--- config.mk ---
export PLATFORM = ihp-sg13g2
export DESIGN_NAME = store_buffer
export DESIGN_NICKNAME = d
export VERILOG_FILES = /design/src/rtl/core_pkg.sv /design/src/rtl/sb_lane_encode.sv /design/src/rtl/store_buffer.sv
export SDC_FILE = /design/constraint.sdc
export NUM_CORES = 1
export LEC_CHECK = 0
export ABC_AREA = 1
export BUFFER_PORTS_ARGS = -buffer_cell sg13g2_buf_2
export CAP_MARGIN = 40
export CORE_ASPECT_RATIO = 1.75
export CORE_UTILIZATION = 25
export CTS_BUF_LIST = sg13g2_buf_16
export CTS_CLUSTER_DIAMETER = 50
export DETAILED_ROUTE_END_ITERATION = 16
export MAX_ROUTING_LAYER = Metal4
export PLACE_DENSITY_LB_ADDON = 0.3
export REMOVE_ABC_BUFFERS = 1
export SYNTH_ARGS = -nofsm -noshare
export SYNTH_HDL_FRONTEND = slang
export SYNTH_SLANG_ARGS = --single-unit
export TNS_END_PERCENT = 20
--- constraint.sdc ---
create_clock -name clock -period 3.2 [get_ports clock]
set_input_delay 0.48 -clock clock [delete_from_list [all_inputs] [get_ports clock]]
set_output_delay 0.48 -clock clock [all_outputs]
set_load 0.005 [all_outputs]
--- src/rtl/core_pkg.sv ---
// Shared types for the store buffer: store size codes, drain FSM states
// and the record kept for each buffered store.
package core_pkg;

  typedef enum logic [1:0] {
    SIZE_BYTE = 2'd0,
    SIZE_HALF = 2'd1,
    SIZE_WORD = 2'd2,
    SIZE_RSVD = 2'd3
  } st_size_e;

  typedef enum logic {
    IDLE  = 1'b0,
    WRITE = 1'b1
  } sb_state_e;

  // One buffered store: word address, lane-positioned data, byte enables.
  typedef struct packed {
    logic [29:0] addr;
    logic [31:0] wdata;
    logic [3:0]  be;
  } sb_entry_t;

  // Unshifted byte-enable pattern for a store size; reserved size gets none.
  function automatic logic [3:0] size_to_mask(input st_size_e size);
    case (size)
      SIZE_BYTE: size_to_mask = 4'b0001;
      SIZE_HALF: size_to_mask = 4'b0011;
      SIZE_WORD: size_to_mask = 4'b1111;
      default:   size_to_mask = 4'b0000;
    endcase
  endfunction

endpackage

--- src/rtl/sb_lane_encode.sv ---
// Turns a right-aligned store (size + low address bits) into byte-lane
// enables and lane-positioned data, and flags stores that cannot be encoded.
module sb_lane_encode
  import core_pkg::*;
(
  input  logic [1:0]  offset,
  input  logic [1:0]  size,
  input  logic [31:0] data,
  output logic [3:0]  be,
  output logic [31:0] wdata,
  output logic        misaligned
);

  // Misalignment check and lane shifting; bad stores are never enqueued,
  // so their be/wdata values are don't-care.
  always_comb begin
    misaligned = 1'b0;
    case (st_size_e'(size))
      SIZE_BYTE: misaligned = 1'b0;
      SIZE_HALF: misaligned = offset[0];
      SIZE_WORD: misaligned = (offset != 2'b00);
      default:   misaligned = 1'b1;
    endcase
    be    = size_to_mask(st_size_e'(size)) << offset;
    wdata = data << {offset, 3'b000};
  end

endmodule

--- src/rtl/store_buffer.sv ---
// Store buffer: queues encoded stores in a FIFO, drains them one at a time
// to data memory through an IDLE/WRITE handshake, and looks up pending
// stores for loads. Full-word load forwarding is built only when the macro
// STORE_BUF_FWD_EN is defined; otherwise any matching pending store makes
// the load stall via ld_conflict.
module store_buffer
  import core_pkg::*;
#(
  parameter int DEPTH = 4
) (
  input  logic        clock,
  input  logic        reset,
  input  logic        st_valid,
  output logic        st_ready,
  input  logic [31:0] st_addr,
  input  logic [31:0] st_data,
  input  logic [1:0]  st_size,
  output logic        st_err,
  output logic        mem_we,
  output logic [31:0] mem_addr,
  output logic [31:0] mem_wdata,
  output logic [3:0]  mem_be,
  input  logic        mem_ack,
  input  logic [31:0] ld_addr,
  output logic        ld_hit,
  output logic [31:0] ld_data,
  output logic        ld_conflict,
  output logic        empty
);

  localparam int PTR_W = (DEPTH > 1) ? $clog2(DEPTH) : 1;
  localparam int CNT_W = PTR_W + 1;

  sb_entry_t        entries [DEPTH];
  logic [PTR_W-1:0] wr_ptr;
  logic [PTR_W-1:0] rd_ptr;
  logic [CNT_W-1:0] count;
  sb_state_e        state;
  sb_state_e        next_state;
  logic             load_head;
  logic             pop;
  logic             accept;
  logic             full;
  logic [3:0]       enc_be;
  logic [31:0]      enc_wdata;
  logic             enc_misaligned;
  logic             match_any;
  logic [3:0]       match_be;
  logic [31:0]      match_wdata;
  logic [PTR_W-1:0] scan_idx;
  logic             unused_ld_bits;

  // Byte lanes inside the word never affect the word-granular lookup.
  assign unused_ld_bits = ^ld_addr[1:0];

  sb_lane_encode u_encode (
    .offset     (st_addr[1:0]),
    .size       (st_size),
    .data       (st_data),
    .be         (enc_be),
    .wdata      (enc_wdata),
    .misaligned (enc_misaligned)
  );

  // Ready depends on occupancy only, so a pop in the same cycle does not
  // open a slot until the following cycle. The entry under write still
  // counts as occupied.
  assign full     = (count == CNT_W'(DEPTH));
  assign st_ready = ~full;
  assign accept   = st_valid & ~full & ~enc_misaligned;
  assign st_err   = reset & st_valid & enc_misaligned;
  assign empty    = (count == '0) && (state == IDLE);

  // Drain state register.
  always_ff @(posedge clock or negedge reset) begin
    if (!reset) state <= IDLE;
    else        state <= next_state;
  end

  // Drain sequencing: IDLE latches the oldest entry, WRITE holds it until ack.
  always_comb begin
    next_state = state;
    load_head  = 1'b0;
    pop        = 1'b0;
    mem_we     = 1'b0;
    case (state)
      IDLE: begin
        if (count != '0) begin
          load_head  = 1'b1;
          next_state = WRITE;
        end
      end
      WRITE: begin
        mem_we = 1'b1;
        if (mem_ack) begin
          pop        = 1'b1;
          next_state = IDLE;
        end
      end
      default: next_state = IDLE;
    endcase
  end

  // Memory request registers, held stable for the whole WRITE state.
  always_ff @(posedge clock or negedge reset) begin
    if (!reset) begin
      mem_addr  <= '0;
      mem_wdata <= '0;
      mem_be    <= '0;
    end else if (load_head) begin
      mem_addr  <= {entries[rd_ptr].addr, 2'b00};
      mem_wdata <= entries[rd_ptr].wdata;
      mem_be    <= entries[rd_ptr].be;
    end
  end

  // FIFO pointers and occupancy; power-of-two depth wraps naturally.
  always_ff @(posedge clock or negedge reset) begin
    if (!reset) begin
      wr_ptr <= '0;
      rd_ptr <= '0;
      count  <= '0;
    end else begin
      if (accept) wr_ptr <= wr_ptr + 1'b1;
      if (pop)    rd_ptr <= rd_ptr + 1'b1;
      case ({accept, pop})
        2'b10:   count <= count + 1'b1;
        2'b01:   count <= count - 1'b1;
        default: count <= count;
      endcase
    end
  end

  // Entry storage; slots outside the occupied range are never read.
  always_ff @(posedge clock) begin
    if (accept) begin
      entries[wr_ptr] <= '{addr: st_addr[31:2], wdata: enc_wdata, be: enc_be};
    end
  end

  // Scan oldest to youngest so the youngest matching entry wins.
  always_comb begin
    match_any   = 1'b0;
    match_be    = '0;
    match_wdata = '0;
    scan_idx    = '0;
    for (int i = 0; i < DEPTH; i++) begin
      scan_idx = rd_ptr + PTR_W'(i);
      if ((CNT_W'(i) < count) && (entries[scan_idx].addr == ld_addr[31:2])) begin
        match_any   = 1'b1;
        match_be    = entries[scan_idx].be;
        match_wdata = entries[scan_idx].wdata;
      end
    end
  end

`ifdef STORE_BUF_FWD_EN
  // Forward only a full-word youngest match; a partial one forces a stall.
  always_comb begin
    ld_hit      = match_any && (match_be == 4'b1111);
    ld_conflict = match_any && (match_be != 4'b1111);
    ld_data     = ld_hit ? match_wdata : '0;
  end
`else
  logic unused_fwd;
  assign unused_fwd = ^{match_be, match_wdata};

  // Without forwarding, any pending store to the word stalls the load.
  always_comb begin
    ld_hit      = 1'b0;
    ld_data     = '0;
    ld_conflict = match_any;
  end
`endif

endmodule
==> results.toml, run 1 <==
[worst_setup_path]
startpoint = "rd_ptr[0]$_DFFE_PN0P_"
cp_common_cell = "nand2_1"
rr_startpoint = "count[2]$_DFFE_PN0P_"
end_kind = "primary output"
crit_end = "ld_conflict"
cp-start-kind = "flip-flop"
crit_fanout = 8
worstRegToRegCells = 10
max_stage_delay_ns = 0.29
crit_chain = "buf_2, buf_1, buf_1, buf_1, nor2_1, a21oi_1, nand2_1, nand2_1, nand2_1, nand2_1, nand3_1, nor2_1, nand2_1, nor2_2, nor2_1, nand2_1, buf_2"
regToRegSetupSlack_ns = 1.09
slowest_stage = "dfrbpq_2"
arrival_ns = 2.30
rr_endpoint = "mem_wdata[6]$_DFFE_PN0P_"
cp.required_ns = 2.72
crit_type = "flip-flop to primary output"

[yosys]
synth_flop_cell = "dfrbpq_1"
syn_area_per_cell_sq_um = 14.0
yosys.area_share.simple_pct = 25.9
ys_ff_latch = 338
synthTopCellsByArea = "dfrbpq_1 (44%), nand2_1 (16%), o21ai_1 (5.9%)"
synth_comb_area_leader = "simple AND/OR/NAND/NOR gates"
yosysWarnings = 1
synth_seq_area_share_pct = 44.1
synth_compound_area_share_pct = 13.1
syn_inst = 2670
muxShareOfSynthArea_pct = 3.68
synth_top_area_share_pct = 44.1
ys_types = 32
synth_xor_area_share_pct = 1.63
synth_top_area_cell = "dfrbpq_1"
synth_area_sq_um = 37500

[floorplanning]
die_area_sq_um = 179000
tap_cells = 0
ioPinCount = 208
core-area_sq_um = 149000
fp-row-count = 135
die_h_um = 547
fp.dieW_um = 328
start_util_pct = 25.1

[cts]
cts_sinks = 338
h-tree-depth = 3
cts.reportedPaths.clkPinSlew_ns = 0.02
cts_made_buffers = 60
clock_latency_ns = 0.31
cts_buffer_depth = 3
cts_tree = "done"
cts_root_buf = "buf_16"

[route]
wl_um = 94000
first_pass_iters = 5
postRouteAntennaNets = 0
vias = 18600
drc = 0
drt_iter0_drc = 1237
viasPerCell = 5.75
wl_per_cell_um = 29.0

[pwr]
switchingPower_uw = 7400
peakVddDrop_uv = 24100
intPower_uw = 14600
power.density_nw_per_um2 = 509
clkPwrFrac_pct = 21.6
p_seq_share_pct = 41.6
leakagePower_uw = 6.79
combPwrFrac_pct = 36.8
power.share.switching_pct = 33.6

[timing]
max_freq_ghz = 0.359
rsz0062_at_grt = "no"
worstMarginPinSlew_ns = 0.523
fin_setup_tns_ns = 0
setup_viol = 0
slew_headroom_pct = 79.1
drv_fanout = 0
hold_violations = 0
slew_viol_final = 0
period_share_pct = 86.9
finClkSkew_ns = 0.0106
layout_min_cycle_time_ns = 2.78

[grt]
grt_max_degree = 9
grt_overflow_total = 0
grt_pass1_vias = 18100
antenna_found_initial = 1
grt_pass1_wl_um = 136000
grt_usage_pct = 9.30

[layout]
nets = 3315
synthToLayoutAreaGrowth_pct = 15.3
seq_area_sq_um = 16600
postLayoutCoreUtil_pct = 29.0
final_cells = 3242
final_layout_size_suffix_gt1_share_pct = 9.66
fillers = 10300
multi_input_comb_area_sq_um = 16600
final_area_sq_um = 43300

[placed_design]
place_area_sq_um = 39900
routabilityCongestion = 0.651
numPortBuffers = 170
dp_hpwl_um = 78100
placed_cells = 3148

[outcome]
status = "complete, no violations"

[flow_run]
maxCapViolations = 0

[hold_path]
hp-class = "flip-flop to flip-flop"
[cells in the mapped netlist (2+ instances only)]
master and number:
nand2_1 812, dfrbpq_1 338, o21ai_1 244, a21oi_1 229
nor2_1 214, nand3_1 195, inv_1 175, buf_1 109
mux2_1 76, buf_8 65, xnor2_1 40, buf_2 38
a21o_1 36, buf_4 19, nand2_2 19, a22oi_1 13
nand2b_1 10, buf_16 8, nor2_2 7, nor3_1 7
nor2b_1 3, inv_8 2, xor2_1 2
[per-layer routing]
layer   wire [um]  share of wire [%]  track usage, %
Metal2      51200                 54            18.1
Metal5          0                  0               -
Metal4       6100                6.5           0.481
Metal3      36700                 39            9.30
[power groups by stage]
stage	registers, uW	logic [uW]	clock network, uW
floorplan	9150	5320	0
global placement	9210	8060	0
detailed placement	9230	8120	0
CTS	9190	8170	4810
global route	9330	9170	4990
finish	9170	8100	4750
[worst max-delay path, delay by kind of cell, from the launching register on]
kind | cells | cell delay, ns
AO/OA/AOI/OAI | 1 | 0.09
buffers and inverters | 5 | 0.75
flip-flops | 1 | 0.29
AND/OR/NAND/NOR | 11 | 0.84
[worst min path at each step]
stage,depth (start not counted),to,from
final,2,entries[1][1]$_DFFE_PP_,entries[1][1]$_DFFE_PP_
after CTS,3,entries[3][46]$_DFFE_PP_,st_addr[12]
after floorplan,2,mem_addr[14]$_DFFE_PN0P_,mem_addr[14]$_DFFE_PN0P_
after detailed placement,2,mem_addr[11]$_DFFE_PN0P_,mem_addr[11]$_DFFE_PN0P_
after global placement,2,mem_addr[14]$_DFFE_PN0P_,mem_addr[14]$_DFFE_PN0P_
after global routing,3,entries[3][46]$_DFFE_PP_,st_addr[12]
[final cells by class]
| cell class | instances | share of cell area [%] |
|---|---|---|
| Clock buffer | 71 | 7.44 |
| Multi-Input combinational cell | 1912 | 38.4 |
| Antenna cell | 1 | 0.0126 |
| Tie cell | 299 | 5.02 |
| Timing Repair Buffer | 423 | 8.17 |
| Clock inverter | 19 | 0.331 |
| Sequential cell | 338 | 38.3 |
| Inverter | 179 | 2.33 |
[per-stage QoR]
| step | hold WS (ns) | worst slack [ns] | total power (uW) |
|---|---|---|---|
| 6_report | 0.299 | 0.418 | 22000 |
| 5_1_grt | 0.262 | 0.0964 | 23500 |
| 3_3_place_gp | 0.288 | 0.591 | 17300 |
| 3_5_place_dp | 0.293 | 0.579 | 17300 |
| 2_1_floorplan | 0.274 | -2.14 | 14500 |
| 4_1_cts | 0.259 | 0.185 | 22200 |
[cell families (layout without fill, tap and decap cells)]
kind of cell	count (synthesis)	in the layout
and+or+nand+nor	1270	1270
AOI/OAI and AO/OA	524	524
buffers and inverters	418	692
DFF	338	338
muxes	76	76
xor gates and xnor gates	42	42
other	2	300
[registers in the layout (all words and copies together), names as in the netlist]
register	flops
entries	264
rd_ptr	2
mem_be	4
mem_addr	30
count	3
state	1
wr_ptr	2
mem_wdata	32
[placed cells by master (no fill, tap or decap), drive strengths merged, types with 35 or more instances in the layout]
cell      n
mux2     76
nand2   831
tiehi   264
nor2    221
a21o     37
xnor2    40
inv     198
a21oi   230
o21ai   244
buf     494
dfrbpq  338
nand3   195
tielo    35
[repair_timing]
item,in CTS,in global routing
setup endpoints to repair,0,1
resized for setup,0,1
setup buffers,0,3
hold buffers,0,0
No activity file was read; power rests on OpenSTA's default activity.
==> run 2: changes to the inputs <==
Settings changed: CORE_UTILIZATION 25 to 49, SLEW_MARGIN set to 15.
==> results.toml, run 2 (synthesis gave the netlist of run 1 again) <==
[route]
wl_per_cell_um = 25.9
vias = 19100
viasPerCell = 5.93
postRouteAntennaNets = 0
drt_iter0_drc = 1404
wl_um = 83400
first_pass_iters = 5
drc = 0

[grt]
grt_pass1_wl_um = 126000
antenna_found_initial = 0
grt_max_degree = 9
grt_pass1_vias = 18200
grt_usage_pct = 15.1
grt_overflow_total = 0

[cts]
cts.reportedPaths.clkPinSlew_ns = 0.02
cts_tree = "done"
clock_latency_ns = 0.28
cts_made_buffers = 56
cts_hold_buf = 0
h-tree-depth = 3
cts_sinks = 338
cts_buffer_depth = 3
cts_root_buf = "buf_16"

[worst_setup_path]
rr_startpoint = "rd_ptr[0]$_DFFE_PN0P_"
cp.required_ns = 2.72
crit_type = "flip-flop to primary output"
arrival_ns = 2.35
crit_fanout = 8
regToRegSetupSlack_ns = 1.08
worstRegToRegCells = 12
cp-start-kind = "flip-flop"
rr_endpoint = "mem_wdata[30]$_DFFE_PN0P_"
end_kind = "primary output"

[flow_run]
maxCapViolations = 0

[pwr]
power.share.switching_pct = 33.4
peakVddDrop_uv = 19000
switchingPower_uw = 7060
p_total_uw = 21100
power.density_nw_per_um2 = 496
intPower_uw = 14100
leakagePower_uw = 2.30
combPwrFrac_pct = 37.4
p_seq_share_pct = 43.3
clkPwrFrac_pct = 19.3

[layout]
fillers = 4275
mostFrequentLayoutCells = "nand2_1 (812), dfrbpq_1 (338), tiehi (264), o21ai_1 (244), buf_1 (239)"
final_common_cell = "nand2_1"
synthToLayoutAreaGrowth_pct = 13.5
final_layout_size_suffix_gt1_share_pct = 8.82
num_antenna_cells = 0
top_regs = "entries: 264 flops, mem_wdata: 32 flops, mem_addr: 30 flops"
nets = 3310
largest_reg_flops = 264
regMostFlops = "entries"

[timing]
slew_headroom_pct = 81.3
setup_viol = 0
finClkSkew_ns = 0.00946
period_share_pct = 88.5
slew_viol_final = 0
drv_fanout = 0
worstMarginPinSlew_ns = 0.468
hold_ws_ns = 0.298
max_freq_ghz = 0.353
hold_violations = 0
rsz0062_at_grt = "no"
layout_min_cycle_time_ns = 2.83

[placed_design]
dp_hpwl_um = 68400
routabilityCongestion = 0.730
numPortBuffers = 170

[floorplanning]
tap_cells = 0
ioPinCount = 208
fp-row-count = 96
die_area_sq_um = 97900
fp.dieW_um = 244
die_h_um = 401
core-area_sq_um = 75800
start_util_pct = 49.5

[hold_path]
hold_path.startpoint = "entries[2][27]$_DFFE_PP_"
hp-class = "flip-flop to flip-flop"
hold_depth = 2
hold_path_end = "entries[2][27]$_DFFE_PP_"

[outcome]
status = "complete, no violations"
## run 2: cell count changes in the layout (fill, tap and decap cells not counted)
| cell | before | now |
|---|---|---|
| dfrbpq_1 | 337 | 338 |
| buf_8 | 6 | 1 |
| buf_1 | 227 | 239 |
| inv_4 | 6 | 5 |
| inv_1 | 182 | 176 |
| buf_16 | 71 | 60 |
| antennanp | 1 | 0 |
| buf_4 | 4 | 0 |
| inv_2 | 8 | 5 |
| buf_2 | 186 | 182 |
| dfrbpq_2 | 1 | 0 |
## run 2: worst max-delay path by stage
| stage | startpoint | to | slack, ns | cells after the start |
|---|---|---|---|---|
| floorplan | rd_ptr[0]$_DFFE_PN0P_ | ld_conflict | -2.14 | 11 |
| finish | rd_ptr[0]$_DFFE_PN0P_ | ld_conflict | 0.37 | 17 |
| global placement | rd_ptr[1]$_DFFE_PN0P_ | ld_conflict | 0.55 | 14 |
| detailed placement | rd_ptr[1]$_DFFE_PN0P_ | ld_conflict | 0.56 | 14 |
| global route | rd_ptr[0]$_DFFE_PN0P_ | ld_conflict | 0.10 | 17 |
| CTS | rd_ptr[1]$_DFFE_PN0P_ | ld_conflict | 0.22 | 14 |
## run 2: through the flow
| stage | TNS (ns) | util (%) | setup slack, ns | cells | area (sq um) |
|---|---|---|---|---|---|
| after global routing | 0 | 56.2 | 0.103 | 3219 | 42600 |
| after global placement | 0 | 52.4 | 0.550 | 3148 | 39700 |
| after detailed placement | 0 | 52.4 | 0.564 | 3148 | 39700 |
| after floorplan | -57.57 | - | -2.14 | 2728 | 36400 |
| after CTS | 0 | 56.1 | 0.217 | 3217 | 42500 |
| final | 0 | 56.2 | 0.367 | 3219 | 42600 |
## run 2: final cells by class
class | count | area [sq um] | share of cell area (%)
clock buffer | 60 | 2720 | 6.39
clock inverter | 9 | 78.0 | 0.183
inverter | 179 | 1010 | 2.37
multi-input combinational | 1912 | 16600 | 39.1
sequential | 338 | 16600 | 38.9
tie | 299 | 2170 | 5.10
timing repair buffer | 422 | 3410 | 8.01
## run 2: repair_timing
action	in CTS	in global routing
setup endpoints to repair	0	1
setup buffers	0	2
gates resized for setup	0	0
## run 2: worst max-delay path, cell delays in order (launching register included)
cell,delay (ns)
dfrbpq_1,0.25
buf_2,0.20
buf_1,0.17
buf_1,0.15
buf_1,0.17
nand2_1,0.08
nand2_1,0.07
nand2_1,0.07
nand2_1,0.06
xnor2_1,0.12
nor2_1,0.16
nand2_1,0.09
nor2_1,0.14
nand2_1,0.09
nor2_1,0.07
nor2_1,0.04
nand2_1,0.05
buf_2,0.08
## run 2: power by group through the flow
stage / clock (uW) / combinational [uW] / sequential [uW]
3_3_place_gp: 0 / 7550 / 9130
2_1_floorplan: 0 / 5320 / 9150
4_1_cts: 4110 / 7840 / 9160
3_5_place_dp: 0 / 7780 / 9190
6_report: 4080 / 7890 / 9150
5_1_grt: 4270 / 8860 / 9290
## run 2: layer usage
metal	routed length (um)	GRT usage, %
Metal3	32300	14.9
Metal5	0	-
Metal2	43900	29.2
Metal4	7140	1.31
==> run 3: changes to the inputs <==
Settings changed: ABC_AREA 1 to unset, CAP_MARGIN 40 to unset.
==> results.toml, run 3 <==
[timing]
slew_viol_final = 0
finClkSkew_ns = 0.00918
setup_viol = 0
layout_min_cycle_time_ns = 2.93
drv_fanout = 0
max_freq_ghz = 0.341
slew_headroom_pct = 75.1
rsz0062_at_grt = "no"
worstMarginPinSlew_ns = 0.623
period_share_pct = 91.7
hold_violations = 0

[pwr]
peakVddDrop_uv = 6900
leakagePower_uw = 2.19
power.density_nw_per_um2 = 517
p_total_uw = 21000

[cts]
cts_sinks = 338
cts_hold_buf = 0
cts-resized-gates = 0
cts_setup_buffers = 0
cts_made_buffers = 55
cts_buffer_depth = 3
cts_root_buf = "buf_16"
cts_tree = "done"
h-tree-depth = 3
clock_latency_ns = 0.28
cts.reportedPaths.clkPinSlew_ns = 0.02

[route]
drc = 0
drt-metal2-wl_um = 41200
first_pass_iters = 5
metal3_length_um = 28000
wl_um = 75800
viasPerCell = 6.45
postRouteAntennaNets = 0
drt_iter0_drc = 928
wl_per_cell_um = 34.8
wl_metal4_um = 6640
vias = 14100

[yosys]
yosysMostFrequentCell = "mux2_1"
ys_ff_latch = 338
syn_area_per_cell_sq_um = 20.6
synth_flop_cell = "dfrbpq_1"
ys_types = 34
synth_common_cells = "mux2_1 (349), dfrbpq_1 (338), nand2_1 (152)"
syn_inst = 1708
synthTopCellsByArea = "dfrbpq_1 (47%), mux2_1 (18%), mux4_1 (8.5%)"
yosysWarnings = 1
synth_top_area_cell = "dfrbpq_1"
synth_top_area_share_pct = 47.2
synth_area_sq_um = 35100
synth_seq_area_share_pct = 47.2

[layout]
largest_reg_flops = 264
final_area_sq_um = 40500
final_layout_size_suffix_gt1_share_pct = 11.6
nets = 2274
fillers = 3632
synthToLayoutAreaGrowth_pct = 15.4
mostFrequentLayoutCells = "mux2_1 (349), dfrbpq_1 (338), tiehi (264), buf_2 (180), nand2_1 (152)"
regMostFlops = "entries"
final_common_cell = "mux2_1"
top_regs = "entries: 264 flops, mem_wdata: 32 flops, mem_addr: 30 flops"
num_antenna_cells = 0

[grt]
grt_overflow_total = 0
use_metal2_pct = 28.1
grt_usage_pct = 14.4
grt_pass1_vias = 14100
use_metal4_pct = 1.68
antenna_found_initial = 0
grt_max_degree = 9
grt_pass1_wl_um = 110000
grt_use_metal3_pct = 13.7
grt_busiest_layer = "Metal2"

[floorplanning]
die_h_um = 389
fp.dieW_um = 237
start_util_pct = 49.4
core-area_sq_um = 71000
die_area_sq_um = 92400
fp-row-count = 93
ioPinCount = 208
tap_cells = 0

[placed_design]
routabilityCongestion = 0.749
numPortBuffers = 170
place_area_sq_um = 37700
dp_hpwl_um = 62100

[worst_setup_path]
arrival_ns = 2.45
cp.required_ns = 2.72
cp-start-kind = "flip-flop"
end_kind = "primary output"
crit_end = "ld_conflict"
startpoint = "rd_ptr[1]$_DFFE_PN0P_"
rr_startpoint = "rd_ptr[0]$_DFFE_PN0P_"
crit_fanout = 8
regToRegSetupSlack_ns = 0.80
worstRegToRegCells = 6
rr_endpoint = "mem_wdata[24]$_DFFE_PN0P_"
crit_type = "flip-flop to primary output"

[hold_path]
hp-class = "flip-flop to flip-flop"
hold_path.startpoint = "entries[0][4]$_DFFE_PP_"

[flow_run]
maxCapViolations = 0

[outcome]
status = "complete, no violations"
[run 3: changes by cell type after synthesis, sizes merged, moves of 21 or more]
cell	before	now
a21o	37	1
mux2	76	349
nand2	831	153
nor2	221	42
a21oi	230	45
xnor2	40	89
nand3	195	14
mux4	0	78
o21ai	244	151
inv	179	44
nand4	0	24
nor4	0	21
[run 3: kinds of logic (layout without fill, tap and decap cells)]
kind of cell	Yosys count	in the layout	synth area share [%]
buffers and inverters	271	448	7.55
AO/OA/AOI/OAI	234	234	6.42
flip-flops	338	338	47.2
other	2	299	0.0413
multiplexers	427	427	26.5
AND/OR/NAND/NOR	325	325	7.74
XOR/XNOR	111	111	4.59
[run 3: power by group]
group	total [uW]	switching, uW	internal, uW
Combinational	7340	3350	3990
Sequential	9520	1020	8500
Clock	4100	1320	2780
[run 3: layer usage]
metal   share of wire, %  vias up
Metal5                 0        -
Metal4               8.8        0
Metal3                37      567
Metal2                54     6519
Metal1                 -     6977
[run 3: metrics by stage]
| step | setup slack [ns] | hold slack [ns] | cells | util [%] | setup TNS [ns] |
|---|---|---|---|---|---|
| 2_1_floorplan | -2.44 | 0.262 | 1778 | - | -76.38 |
| 3_3_place_gp | 0.601 | 0.271 | 2115 | 53.1 | 0 |
| 3_5_place_dp | 0.603 | 0.277 | 2115 | 53.1 | 0 |
| 4_1_cts | 0.266 | 0.284 | 2182 | 57.1 | 0 |
| 5_1_grt | 0.0571 | 0.298 | 2182 | 57.1 | 0 |
| 6_report | 0.266 | 0.280 | 2182 | 57.1 | 0 |
[run 3: critical path: stages (launching register included)]
cell and delay (ns):
dfrbpq_1 0.31, buf_8 0.14, buf_2 0.10, buf_2 0.15
buf_1 0.22, buf_1 0.18, mux2_1 0.21, mux2_1 0.14
xnor2_1 0.09, nor4_1 0.20, nand4_1 0.21, nand4_1 0.12
buf_2 0.10
[run 3: layout make-up]
type	count	area [sq um]	area share, %
sequential	338	16600	40.9
clock inverter	6	39.9	0.0985
inverter	44	240	0.591
multi-input combinational	1097	15900	39.2
clock buffer	61	2770	6.83
timing repair buffer	337	2870	7.07
tie	299	2170	5.35
[run 3: worst min path at each step]
| stage | endpoint | cells after the start |
|---|---|---|
| floorplan | entries[1][0]$_DFFE_PP_ | 2 |
| global placement | entries[0][1]$_DFFE_PP_ | 2 |
| detailed placement | entries[2][9]$_DFFE_PP_ | 2 |
| CTS | entries[2][9]$_DFFE_PP_ | 2 |
| global route | entries[2][25]$_DFFE_PP_ | 2 |
| finish | entries[0][4]$_DFFE_PP_ | 2 |
